===== config.mk =====
export PLATFORM = ihp-sg13g2
export DESIGN_NAME = hazard_unit
export DESIGN_NICKNAME = d
export VERILOG_FILES = /design/src/rtl/riscv_pkg.sv /design/src/rtl/reg_use_decode.sv /design/src/rtl/hazard_unit.sv
export SDC_FILE = /design/constraint.sdc
export NUM_CORES = 1
export LEC_CHECK = 0
export BUFFER_PORTS_ARGS = -buffer_cell sg13g2_buf_2
export CAP_MARGIN = 20
export CORE_MARGIN = 17
export CORE_UTILIZATION = 24
export DETAILED_ROUTE_END_ITERATION = 8
export GPL_ROUTABILITY_DRIVEN = 0
export GPL_TIMING_DRIVEN = 0
export PLACE_DENSITY = 0.61
export SETUP_SLACK_MARGIN = 0.2
export SYNTH_ARGS = -nofsm -noshare
export SYNTH_HDL_FRONTEND = slang
export SYNTH_SLANG_ARGS = --single-unit
export TNS_END_PERCENT = 50

===== constraint.sdc =====
create_clock -name clk -period 1.04 [get_ports clk]
set_input_delay 0 -clock clk [delete_from_list [all_inputs] [get_ports clk]]
set_output_delay 0 -clock clk [all_outputs]
set_load 0.1 [all_outputs]

===== src/rtl/riscv_pkg.sv =====
// Shared pipeline definitions: opcode constants, hazard FSM state encoding
// and the control bundle driven by the hazard unit.
package riscv_pkg;

  localparam logic [6:0] OP_NOP = 7'b0000000;
  localparam logic [6:0] OP_R   = 7'b0110011;
  localparam logic [6:0] OP_I   = 7'b0010011;
  localparam logic [6:0] OP_LW  = 7'b0000011;
  localparam logic [6:0] OP_SW  = 7'b0100011;
  localparam logic [6:0] OP_BEQ = 7'b1100011;

  typedef enum logic [1:0] {
    ST_RUN   = 2'd0,
    ST_STALL = 2'd1,
    ST_HOLD  = 2'd2
  } hz_state_e;

  typedef struct packed {
    logic pc_write;
    logic if_id_write;
    logic control_sel;
    logic if_id_flush;
  } hz_ctrl_t;

  localparam hz_ctrl_t CTRL_NORMAL = '{pc_write: 1'b1, if_id_write: 1'b1,
                                       control_sel: 1'b0, if_id_flush: 1'b0};
  localparam hz_ctrl_t CTRL_FREEZE = '{pc_write: 1'b0, if_id_write: 1'b0,
                                       control_sel: 1'b0, if_id_flush: 1'b0};
  localparam hz_ctrl_t CTRL_BUBBLE = '{pc_write: 1'b0, if_id_write: 1'b0,
                                       control_sel: 1'b1, if_id_flush: 1'b0};
  localparam hz_ctrl_t CTRL_FLUSH  = '{pc_write: 1'b1, if_id_write: 1'b1,
                                       control_sel: 1'b1, if_id_flush: 1'b1};

  // x0 never carries a dependency, so a load targeting it is harmless.
  function automatic logic reg_match(input logic [4:0] rd, input logic [4:0] rs,
                                     input logic used);
    return used && (rd != 5'd0) && (rd == rs);
  endfunction

endpackage


===== src/rtl/reg_use_decode.sv =====
// Opcode decode telling the hazard unit which source register fields of the
// IF/ID instruction are actually read.
module reg_use_decode
  import riscv_pkg::*;
(
  input  logic [6:0] opcode,
  output logic       use_rs1,
  output logic       use_rs2
);

  always_comb begin
    use_rs1 = 1'b0;
    use_rs2 = 1'b0;
    case (opcode)
      OP_R, OP_SW, OP_BEQ: begin
        use_rs1 = 1'b1;
        use_rs2 = 1'b1;
      end
      OP_I, OP_LW: begin
        use_rs1 = 1'b1;
      end
      default: begin
        use_rs1 = 1'b0;
        use_rs2 = 1'b0;
      end
    endcase
  end

endmodule


===== src/rtl/hazard_unit.sv =====
// Pipeline hazard unit: load-use stall, taken-branch flush, memory-busy hold.
// Optional performance counters are built when HAZARD_PERF_CNT_EN is defined.
//
// state    | meaning
// ---------+--------------------------------------------------------------
// ST_RUN   | normal issue; detect branch flush and load-use hazards
// ST_STALL | second cycle of a load-use stall; detection suppressed
// ST_HOLD  | memory busy; pipeline frozen, prior state kept in saved_q
module hazard_unit
  import riscv_pkg::*;
(
  input  logic        clk,
  input  logic        reset,
  input  logic [6:0]  id_opcode,
  input  logic [4:0]  id_rs1,
  input  logic [4:0]  id_rs2,
  input  logic        ex_memread,
  input  logic [4:0]  ex_rd,
  input  logic        ex_branch_taken,
  input  logic        mem_busy,
  output logic        pc_write,
  output logic        if_id_write,
  output logic        control_sel,
  output logic        if_id_flush,
  output logic [31:0] stall_cnt,
  output logic [31:0] flush_cnt
);

  logic      use_rs1;
  logic      use_rs2;
  logic      load_use;
  hz_state_e state_q;
  hz_state_e state_d;
  hz_state_e saved_q;
  hz_state_e saved_d;
  hz_state_e eff_state;
  hz_ctrl_t  ctrl;

  reg_use_decode u_reg_use_decode (
    .opcode  (id_opcode),
    .use_rs1 (use_rs1),
    .use_rs2 (use_rs2)
  );

  assign load_use = ex_memread &&
                    (reg_match(ex_rd, id_rs1, use_rs1) ||
                     reg_match(ex_rd, id_rs2, use_rs2));

  always_ff @(posedge clk or posedge reset) begin
    if (reset) begin
      state_q <= ST_RUN;
      saved_q <= ST_RUN;
    end else begin
      state_q <= state_d;
      saved_q <= saved_d;
    end
  end

  always_comb begin
    state_d   = state_q;
    saved_d   = saved_q;
    ctrl      = CTRL_NORMAL;
    // Leaving HOLD behaves exactly like the remembered state in the same cycle.
    eff_state = (state_q == ST_HOLD) ? saved_q : state_q;
    if (reset) begin
      state_d = ST_RUN;
      saved_d = ST_RUN;
      ctrl    = CTRL_NORMAL;
    end else if (mem_busy) begin
      ctrl    = CTRL_FREEZE;
      state_d = ST_HOLD;
      if (state_q != ST_HOLD) begin
        saved_d = state_q;
      end
    end else begin
      case (eff_state)
        ST_STALL: begin
          ctrl    = ex_branch_taken ? CTRL_FLUSH : CTRL_NORMAL;
          state_d = ST_RUN;
        end
        default: begin
          if (ex_branch_taken) begin
            ctrl    = CTRL_FLUSH;
            state_d = ST_RUN;
          end else if (load_use) begin
            ctrl    = CTRL_BUBBLE;
            state_d = ST_STALL;
          end else begin
            ctrl    = CTRL_NORMAL;
            state_d = ST_RUN;
          end
        end
      endcase
    end
  end

  assign pc_write    = ctrl.pc_write;
  assign if_id_write = ctrl.if_id_write;
  assign control_sel = ctrl.control_sel;
  assign if_id_flush = ctrl.if_id_flush;

`ifdef HAZARD_PERF_CNT_EN
  logic [31:0] stall_q;
  logic [31:0] flush_q;

  always_ff @(posedge clk or posedge reset) begin
    if (reset) begin
      stall_q <= 32'd0;
      flush_q <= 32'd0;
    end else begin
      if (!ctrl.pc_write) begin
        stall_q <= stall_q + 32'd1;
      end
      if (ctrl.if_id_flush) begin
        flush_q <= flush_q + 32'd1;
      end
    end
  end

  assign stall_cnt = stall_q;
  assign flush_cnt = flush_q;
`else
  assign stall_cnt = 32'd0;
  assign flush_cnt = 32'd0;
`endif

endmodule


==> results of run 1 <==
-- stage by stage --
stage | worst slack (ps) | cell area [µm²] | setup TNS, ps | total power, mW | utilization [%]
final | -32.24 | 2001 | -48.11 | 0.9416 | 46.02
after global routing | -134.6 | 2001 | -346.8 | 0.9780 | 46.02
after CTS | -4.621 | 1970 | -4.621 | 0.9264 | 45.31
after detailed placement | 21.71 | 1871 | 0 | 0.8190 | 43.01
after global placement | 22.54 | 1871 | 0 | 0.8181 | 43.01
after floorplan | -498.8 | 1598 | -694.0 | 0.7674 | -
-- synth_stat cells, drive strengths merged --
| cell type | instances |
|---|---|
| buf | 65 |
| xor2 | 10 |
| nor2 | 7 |
| dfrbpq | 4 |
| a22oi | 3 |
| inv | 3 |
| nand2b | 3 |
| nor3 | 3 |
| nor4 | 3 |
| nor2b | 2 |
| a21oi | 1 |
| and2 | 1 |
| and4 | 1 |
| nand2 | 1 |
| nand4 | 1 |
| o21ai | 1 |
| or2 | 1 |
| tielo | 1 |
-- worst reg2reg max path: cells and delay by family, from the launching register on --
family	cells	stage delay (ps)
buffers and inverters	1	100
DFF	1	200
and+or+nand+nor	4	500
-- cells by family after synthesis --
family	count (synthesis)	share of synthesized area (%)
compound gates	5	4.543
xor+xnor	10	13.01
buf+inv	68	43.74
flops	4	17.56
other cells	1	0.6505
simple gates	23	20.49
-- per-layer routing --
layer	GRT usage, %	wire length [µm]	up-vias	share of wire (%)
Metal3	7.126	1509	2	43
Metal4	0	8	0	0.23
Metal5	0	0	-	0
Metal2	11.86	2002	244	57
Metal1	-	-	421	-
-- path summary, 6_finish.rpt --
path	start	slack (ps)	depth (start not counted)	to
min	reset	10	2	state_q[1]$_DFF_PP0_
max in group asynchronous	reset	800	2	saved_q[1]$_DFFE_PP0P_
max	state_q[0]$_DFF_PP0_	-30	6	control_sel
min reg2reg	saved_q[1]$_DFFE_PP0P_	300	2	saved_q[1]$_DFFE_PP0P_
min in group asynchronous	reset	220	2	state_q[1]$_DFF_PP0_
max reg2reg	state_q[0]$_DFF_PP0_	120	5	state_q[0]$_DFF_PP0_
-- registers in the layout, indices dropped and copies added (netlist names) --
name     count
saved_q      2
state_q      2
-- power by group --
group | total, mW | internal [mW] | switching, mW
Combinational | 0.634 | 0.103 | 0.531
Clock | 0.0959 | 0.0562 | 0.0396
Sequential | 0.212 | 0.211 | 0.000827
Total | 0.942 | 0.370 | 0.571
-- layout by cell type, fill, tap and decap left out --
master and count:
nor4_1 1, nor3_2 2, a21oi_1 1, nand2b_1 3, and4_1 1, nand2_1 1, buf_8 1, dfrbpq_2 2
nor3_1 1, nor2_1 7, or2_2 1, buf_2 30, nor4_2 2, buf_4 1, dfrbpq_1 2, tielo 64
nor2b_1 2, buf_1 66, nand4_1 1, inv_1 3, buf_16 2, and2_1 1, xor2_1 10, o21ai_1 1
a22oi_1 3
-- cell type report --
class | count | share of cell area [%]
Sequential cell | 4 | 9.973
Clock buffer | 3 | 1.360
Timing Repair Buffer | 32 | 18.22
Multi-Input combinational cell | 38 | 22.03
Tie cell | 64 | 23.21
Inverter | 3 | 0.8160
Buffer | 65 | 24.39
-- repair_timing --
action | CTS | global route
pin swaps | 3 | 2
resized for setup | 8 | 2
hold buffers | 0 | 0
setup buffers | 1 | 1
endpoints found under the setup margin | 3 | 4
==> metrics.md, run 1 <==
| Metric | Value |
|---|---|
| Smallest hold slack | `13.25 ps` |
| Share of layout cells above drive strength 1 | `19.62%` |
| First drt pass iteration count | `2` |
| Worst Path Buf+Inv | `1` |
| Power per Cell Area | `470.5 nW/µm²` |
| # DRC | `0` |
| Die span in x | `102.2 µm` |
| Synthesis-stage register bit count | `4` |
| Slew at the pin with the worst max-slew slack | `220.6 ps` |
| Inst Count DP | `204` |
| Post-route minimum period | `about 1100 ps` |
| Max Freq | `between 900 and 1000 MHz` |
| Largest net degree at the start of global routing | `8` |
| Cell Rows | `17` |
| Initial antenna violation count | `0` |
| VDD IR-drop max | `0.002365 V` |
| FILL cells | `287` |
| Mean post-synth cell area | `10.05 µm²` |
| Io pins | `95` |
| Storage cell area | `199.6 µm²` |
| Crit start category | `register` |
| Worst skew pair latency | `140 ps` |
| Synth Instances | `111` |
| TritonCTS Sinks | `4` |
| Arrival @ worst endpoint | `between 1000 and 1500 ps` |
| # Taps | `0` |
| Vias per inst | `3.191` |
| Synth top area cells | `buf_1 (42%), dfrbpq_1 (18%), xor2_1 (13%)` |
| Max-fanout violation count | `0` |
| Synthesis Warnings | `1` |
| Cts bufs inserted | `3` |
| Port Buffers | `30` |
| Status | `complete, but fails checks` |
| RSZ-0062 raised after global routing | `yes` |
| Clock Root Buffer | `buf_2` |
| Hold Fails Final Rpt | `0` |
| Core Area | `4349 µm²` |
| Synth Cell Area | `1116 µm²` |
| Cell family with most CP delay | `simple AND/OR/NAND/NOR gates` |
| Syn-to-layout area delta | `79.35%` |
| Worst-path cell chain | `nor2b_1 -> nor3_2 -> nand4_1 -> nor4_2 -> or2_2 -> buf_16` |
| Yosys top cell area share | `42.28%` |
| Footprint of the multi-input gates | `roughly 440 µm²` |
| Vias in the first global route | `714` |
| Nets | `238` |
| Part of the cycle the worst path needs | `103.1%` |
| Leading area contributor after synthesis | `buf_1` |
| Slowest-stage cell, CP | `dfrbpq_2` |
| H-tree lvl count | `1` |
| Vias | `~670` |
| Crit-path max cell delay | `200 ps` |
| Clock Tree Buf Depth | `2` |
| Register area share after synthesis | `17.56%` |
| Max-slew headroom | `between 90% and 100%` |
| Die Height | `approximately 100 µm` |
| Antenna-violating nets left | `0` |
| Critical Path RT | `approximately 1000 ps` |
| CTS tree | `done` |
| Max-Cap Viols | `0` |
| Crit path kind | `register to output port` |
| Die area | `roughly 10,000 µm²` |
| Nature of the critical path endpoint | `output port` |
| Failing checks | `negative setup slack` |
| Final Worst Setup Slack | `-32.24 ps` |
| DR WL/cell | `16.84 µm` |
| Tot GR Track Use | `4.586%` |
| Starting Density | `25.66%` |
| Post-Route WL | `3520 µm` |
| Post-DP HPWL | `3268 µm` |
| Synth cell types | `19` |
| Antenna cells | `0` |
| Slew Viols, Final | `0` |
| Leakage | `153.3 nW` |
| Clk_skew | `2.971 ps` |
| Non-Filler Instances | `209` |
| First-pass GRT wire length | `5227 µm` |
| Final setup violation count | `2` |
| Total global routing overflow | `0` |
| DR iter-0 viols | `20` |
| Worst-path clk slew | `30 ps` |
| Worst hold-check path type | `input port to register` |
| CP Max Fanout | `4` |
No activity file was read; power rests on OpenSTA's default activity.
==> run 2, diff against run 1 <==
--- a/config.mk
+++ b/config.mk
@@ -11,7 +11,6 @@
 export CORE_UTILIZATION = 24
 export DETAILED_ROUTE_END_ITERATION = 8
 export GPL_ROUTABILITY_DRIVEN = 0
-export GPL_TIMING_DRIVEN = 0
 export PLACE_DENSITY = 0.61
 export SETUP_SLACK_MARGIN = 0.2
 export SYNTH_ARGS = -nofsm -noshare
==> metrics.md, run 2 (synthesized netlist as in run 1, its figures left out) <==
| Metric | Value |
|---|---|
| Max-slew headroom | `91.41%` |
| Crit start category | `register` |
| Leakage | `183.9 nW` |
| Cts hold-fix bufs | `0` |
| Leading cell types in the layout, fill and taps excluded | `tielo (64), buf_2 (30), xor2_1 (10)` |
| Post-Route WL | `3233 µm` |
| TritonCTS Sinks | `4` |
| Cell family with most CP delay | `simple AND/OR/NAND/NOR gates` |
| Clk_skew | `~4.8 ps` |
| Metal3 WL | `between 1000 and 1500 µm` |
| Cell area after placement | `1383 µm²` |
| Nature of the critical path endpoint | `output port` |
| Vias per inst | `~3.5` |
| Slew at the pin with the worst max-slew slack | `215.4 ps` |
| CTS tree | `done` |
| Share of layout cells above drive strength 1 | `roughly 27%` |
| Total global routing overflow | `0` |
| Die Height | `between 100 and 150 µm` |
| Nets | `171` |
| Finished Cell Area | `1446 µm²` |
| Part of the cycle the worst path needs | `101.5%` |
| Vias | `between 400 and 500` |
| Cts bufs inserted | `3` |
| Failing checks | `negative setup slack` |
| CP Max Fanout | `4` |
| Clock Root Buffer | `buf_2` |
| Status | `complete, but fails checks` |
| VDD IR-drop max | `0.002070 V` |
| Critical Path RT | `~1000 ps` |
| Slew Viols, Final | `0` |
| Pwr Total | `0.8800 mW` |
| Final setup violation count | `2` |
| Tot GR Track Use | `under 10%` |
| FILL cells | `305` |
| DR iter-0 viols | `9` |
| Max-Cap Viols | `0` |
| Io pins | `95` |
| Flop2flop setup slack | `230 ps` |
| Core Area | `4349 µm²` |
| Port Buffers | `30` |
| Reg-to-Reg Start | `state_q[0]$_DFF_PP0_` |
| DR WL/cell | `between 20 and 25 µm` |
| Metal4 WL | `18 µm` |
| Cell Rows | `17` |
| Slowest-stage cell, CP | `dfrbpq_2` |
| Syn-to-layout area delta | `29.59%` |
| Worst-path clk slew | `30 ps` |
| Footprint of the multi-input gates | `433.6 µm²` |
| Max-fanout violation count | `0` |
| # DRC | `0` |
| Crit-path max cell delay | `190 ps` |
| Top Registers | `saved_q: 2 flops, state_q: 2 flops` |
| Hold path depth | `2` |
| Antenna cells | `0` |
| RSZ-0062 raised after global routing | `yes` |
| R2R Path End | `state_q[0]$_DFF_PP0_` |
| First drt pass iteration count | `4` |
| Power per Cell Area | `608.6 nW/µm²` |
| Crit path kind | `register to output port` |
| First-pass GRT wire length | `approximately 4400 µm` |
| # Taps | `0` |
| Worst Hold Launch | `reset` |
| Worst skew pair latency | `approximately 140 ps` |
| Worst Path Buf+Inv | `1` |
| Metal2 WL | `1822 µm` |
| Starting Density | `25.66%` |
| Commonest non-fill, non-tap cell in the layout | `tielo` |
| Top layer reached by signal wires | `Metal4` |
| R2r worst-path depth | `4` |
| Final Worst Setup Slack | `-15.70 ps` |
| Die span in x | `just over 100 µm` |
| Post-route minimum period | `roughly 1100 ps` |
| Vias in the first global route | `around 560` |
| Total setup buffers inserted after CTS | `0` |
| Storage cell area | `197.8 µm²` |
| Crit. path cell count | `6` |
| Post-DP HPWL | `approximately 3000 µm` |
| Arrival @ worst endpoint | `around 1100 ps` |
| Largest net degree at the start of global routing | `8` |
| Initial antenna violation count | `0` |
| Max Freq | `947.2 MHz` |
| Hold Fails Final Rpt | `0` |
| Worst hold-check path type | `input port to register` |
| Clock Tree Buf Depth | `2` |
| Worst-path cell chain | `nor2b_1 -> nor3_1 -> nand4_1 -> nor2_1 -> o21ai_1 -> buf_4` |
| Hold EP | `state_q[1]$_DFF_PP0_` |
| Die area | `10,440 µm²` |
| H-tree lvl count | `1` |
| Antenna-violating nets left | `0` |
[run 2: changes by cell type in the layout (fill, tap and decap cells not counted), sizes merged]
cell	delta
buf	-67
[run 2: timing repair]
action / 4_1_cts / 5_1_grt
gates resized for setup: 4 / 2
cloned: 0 / 0
pin swaps: 1 / 2
setup endpoints to repair: 3 / 4
[run 2: layout make-up]
cell class	instances	area share, %
Tie cell	64	32.12
Multi-Input combinational cell	38	29.99
Timing Repair Buffer	30	21.20
Sequential cell	4	13.68
Clock buffer	3	1.882
Inverter	3	1.129
[run 2: layer usage]
layer   GRT usage (%)  vias up
Metal1              -      287
Metal2          10.41      201
Metal3          6.132        2
Metal4              0        0
Metal5              0        -
[run 2: how the worst max path moves through the flow]
stage | startpoint | endpoint | slack [ps]
final | state_q[0]$_DFF_PP0_ | pc_write | -20
after CTS | state_q[0]$_DFF_PP0_ | control_sel | -10
after global routing | state_q[0]$_DFF_PP0_ | control_sel | -70
after detailed placement | state_q[0]$_DFF_PP0_ | control_sel | 50
after global placement | ex_rd[1] | control_sel | 90
after floorplan | state_q[1]$_DFF_PP0_ | pc_write | -500
[run 2: through the flow]
step	std cells	setup slack [ps]	setup TNS, ps	hold WS [ps]	utilization [%]
2_1_floorplan	174	-498.8	-694.0	52.78	-
3_3_place_gp	139	92.42	0	158.5	31.79
3_5_place_dp	139	51.52	0	156.6	31.79
4_1_cts	142	-14.16	-26.40	13.34	33.00
5_1_grt	142	-68.74	-169.4	15.05	33.25
6_report	142	-15.70	-18.39	14.74	33.25
[run 2: power by group]
part / internal, mW / switching, mW
sequential: 0.210 / 0.000787
clock: 0.0563 / 0.0405
combinational: 0.0562 / 0.516
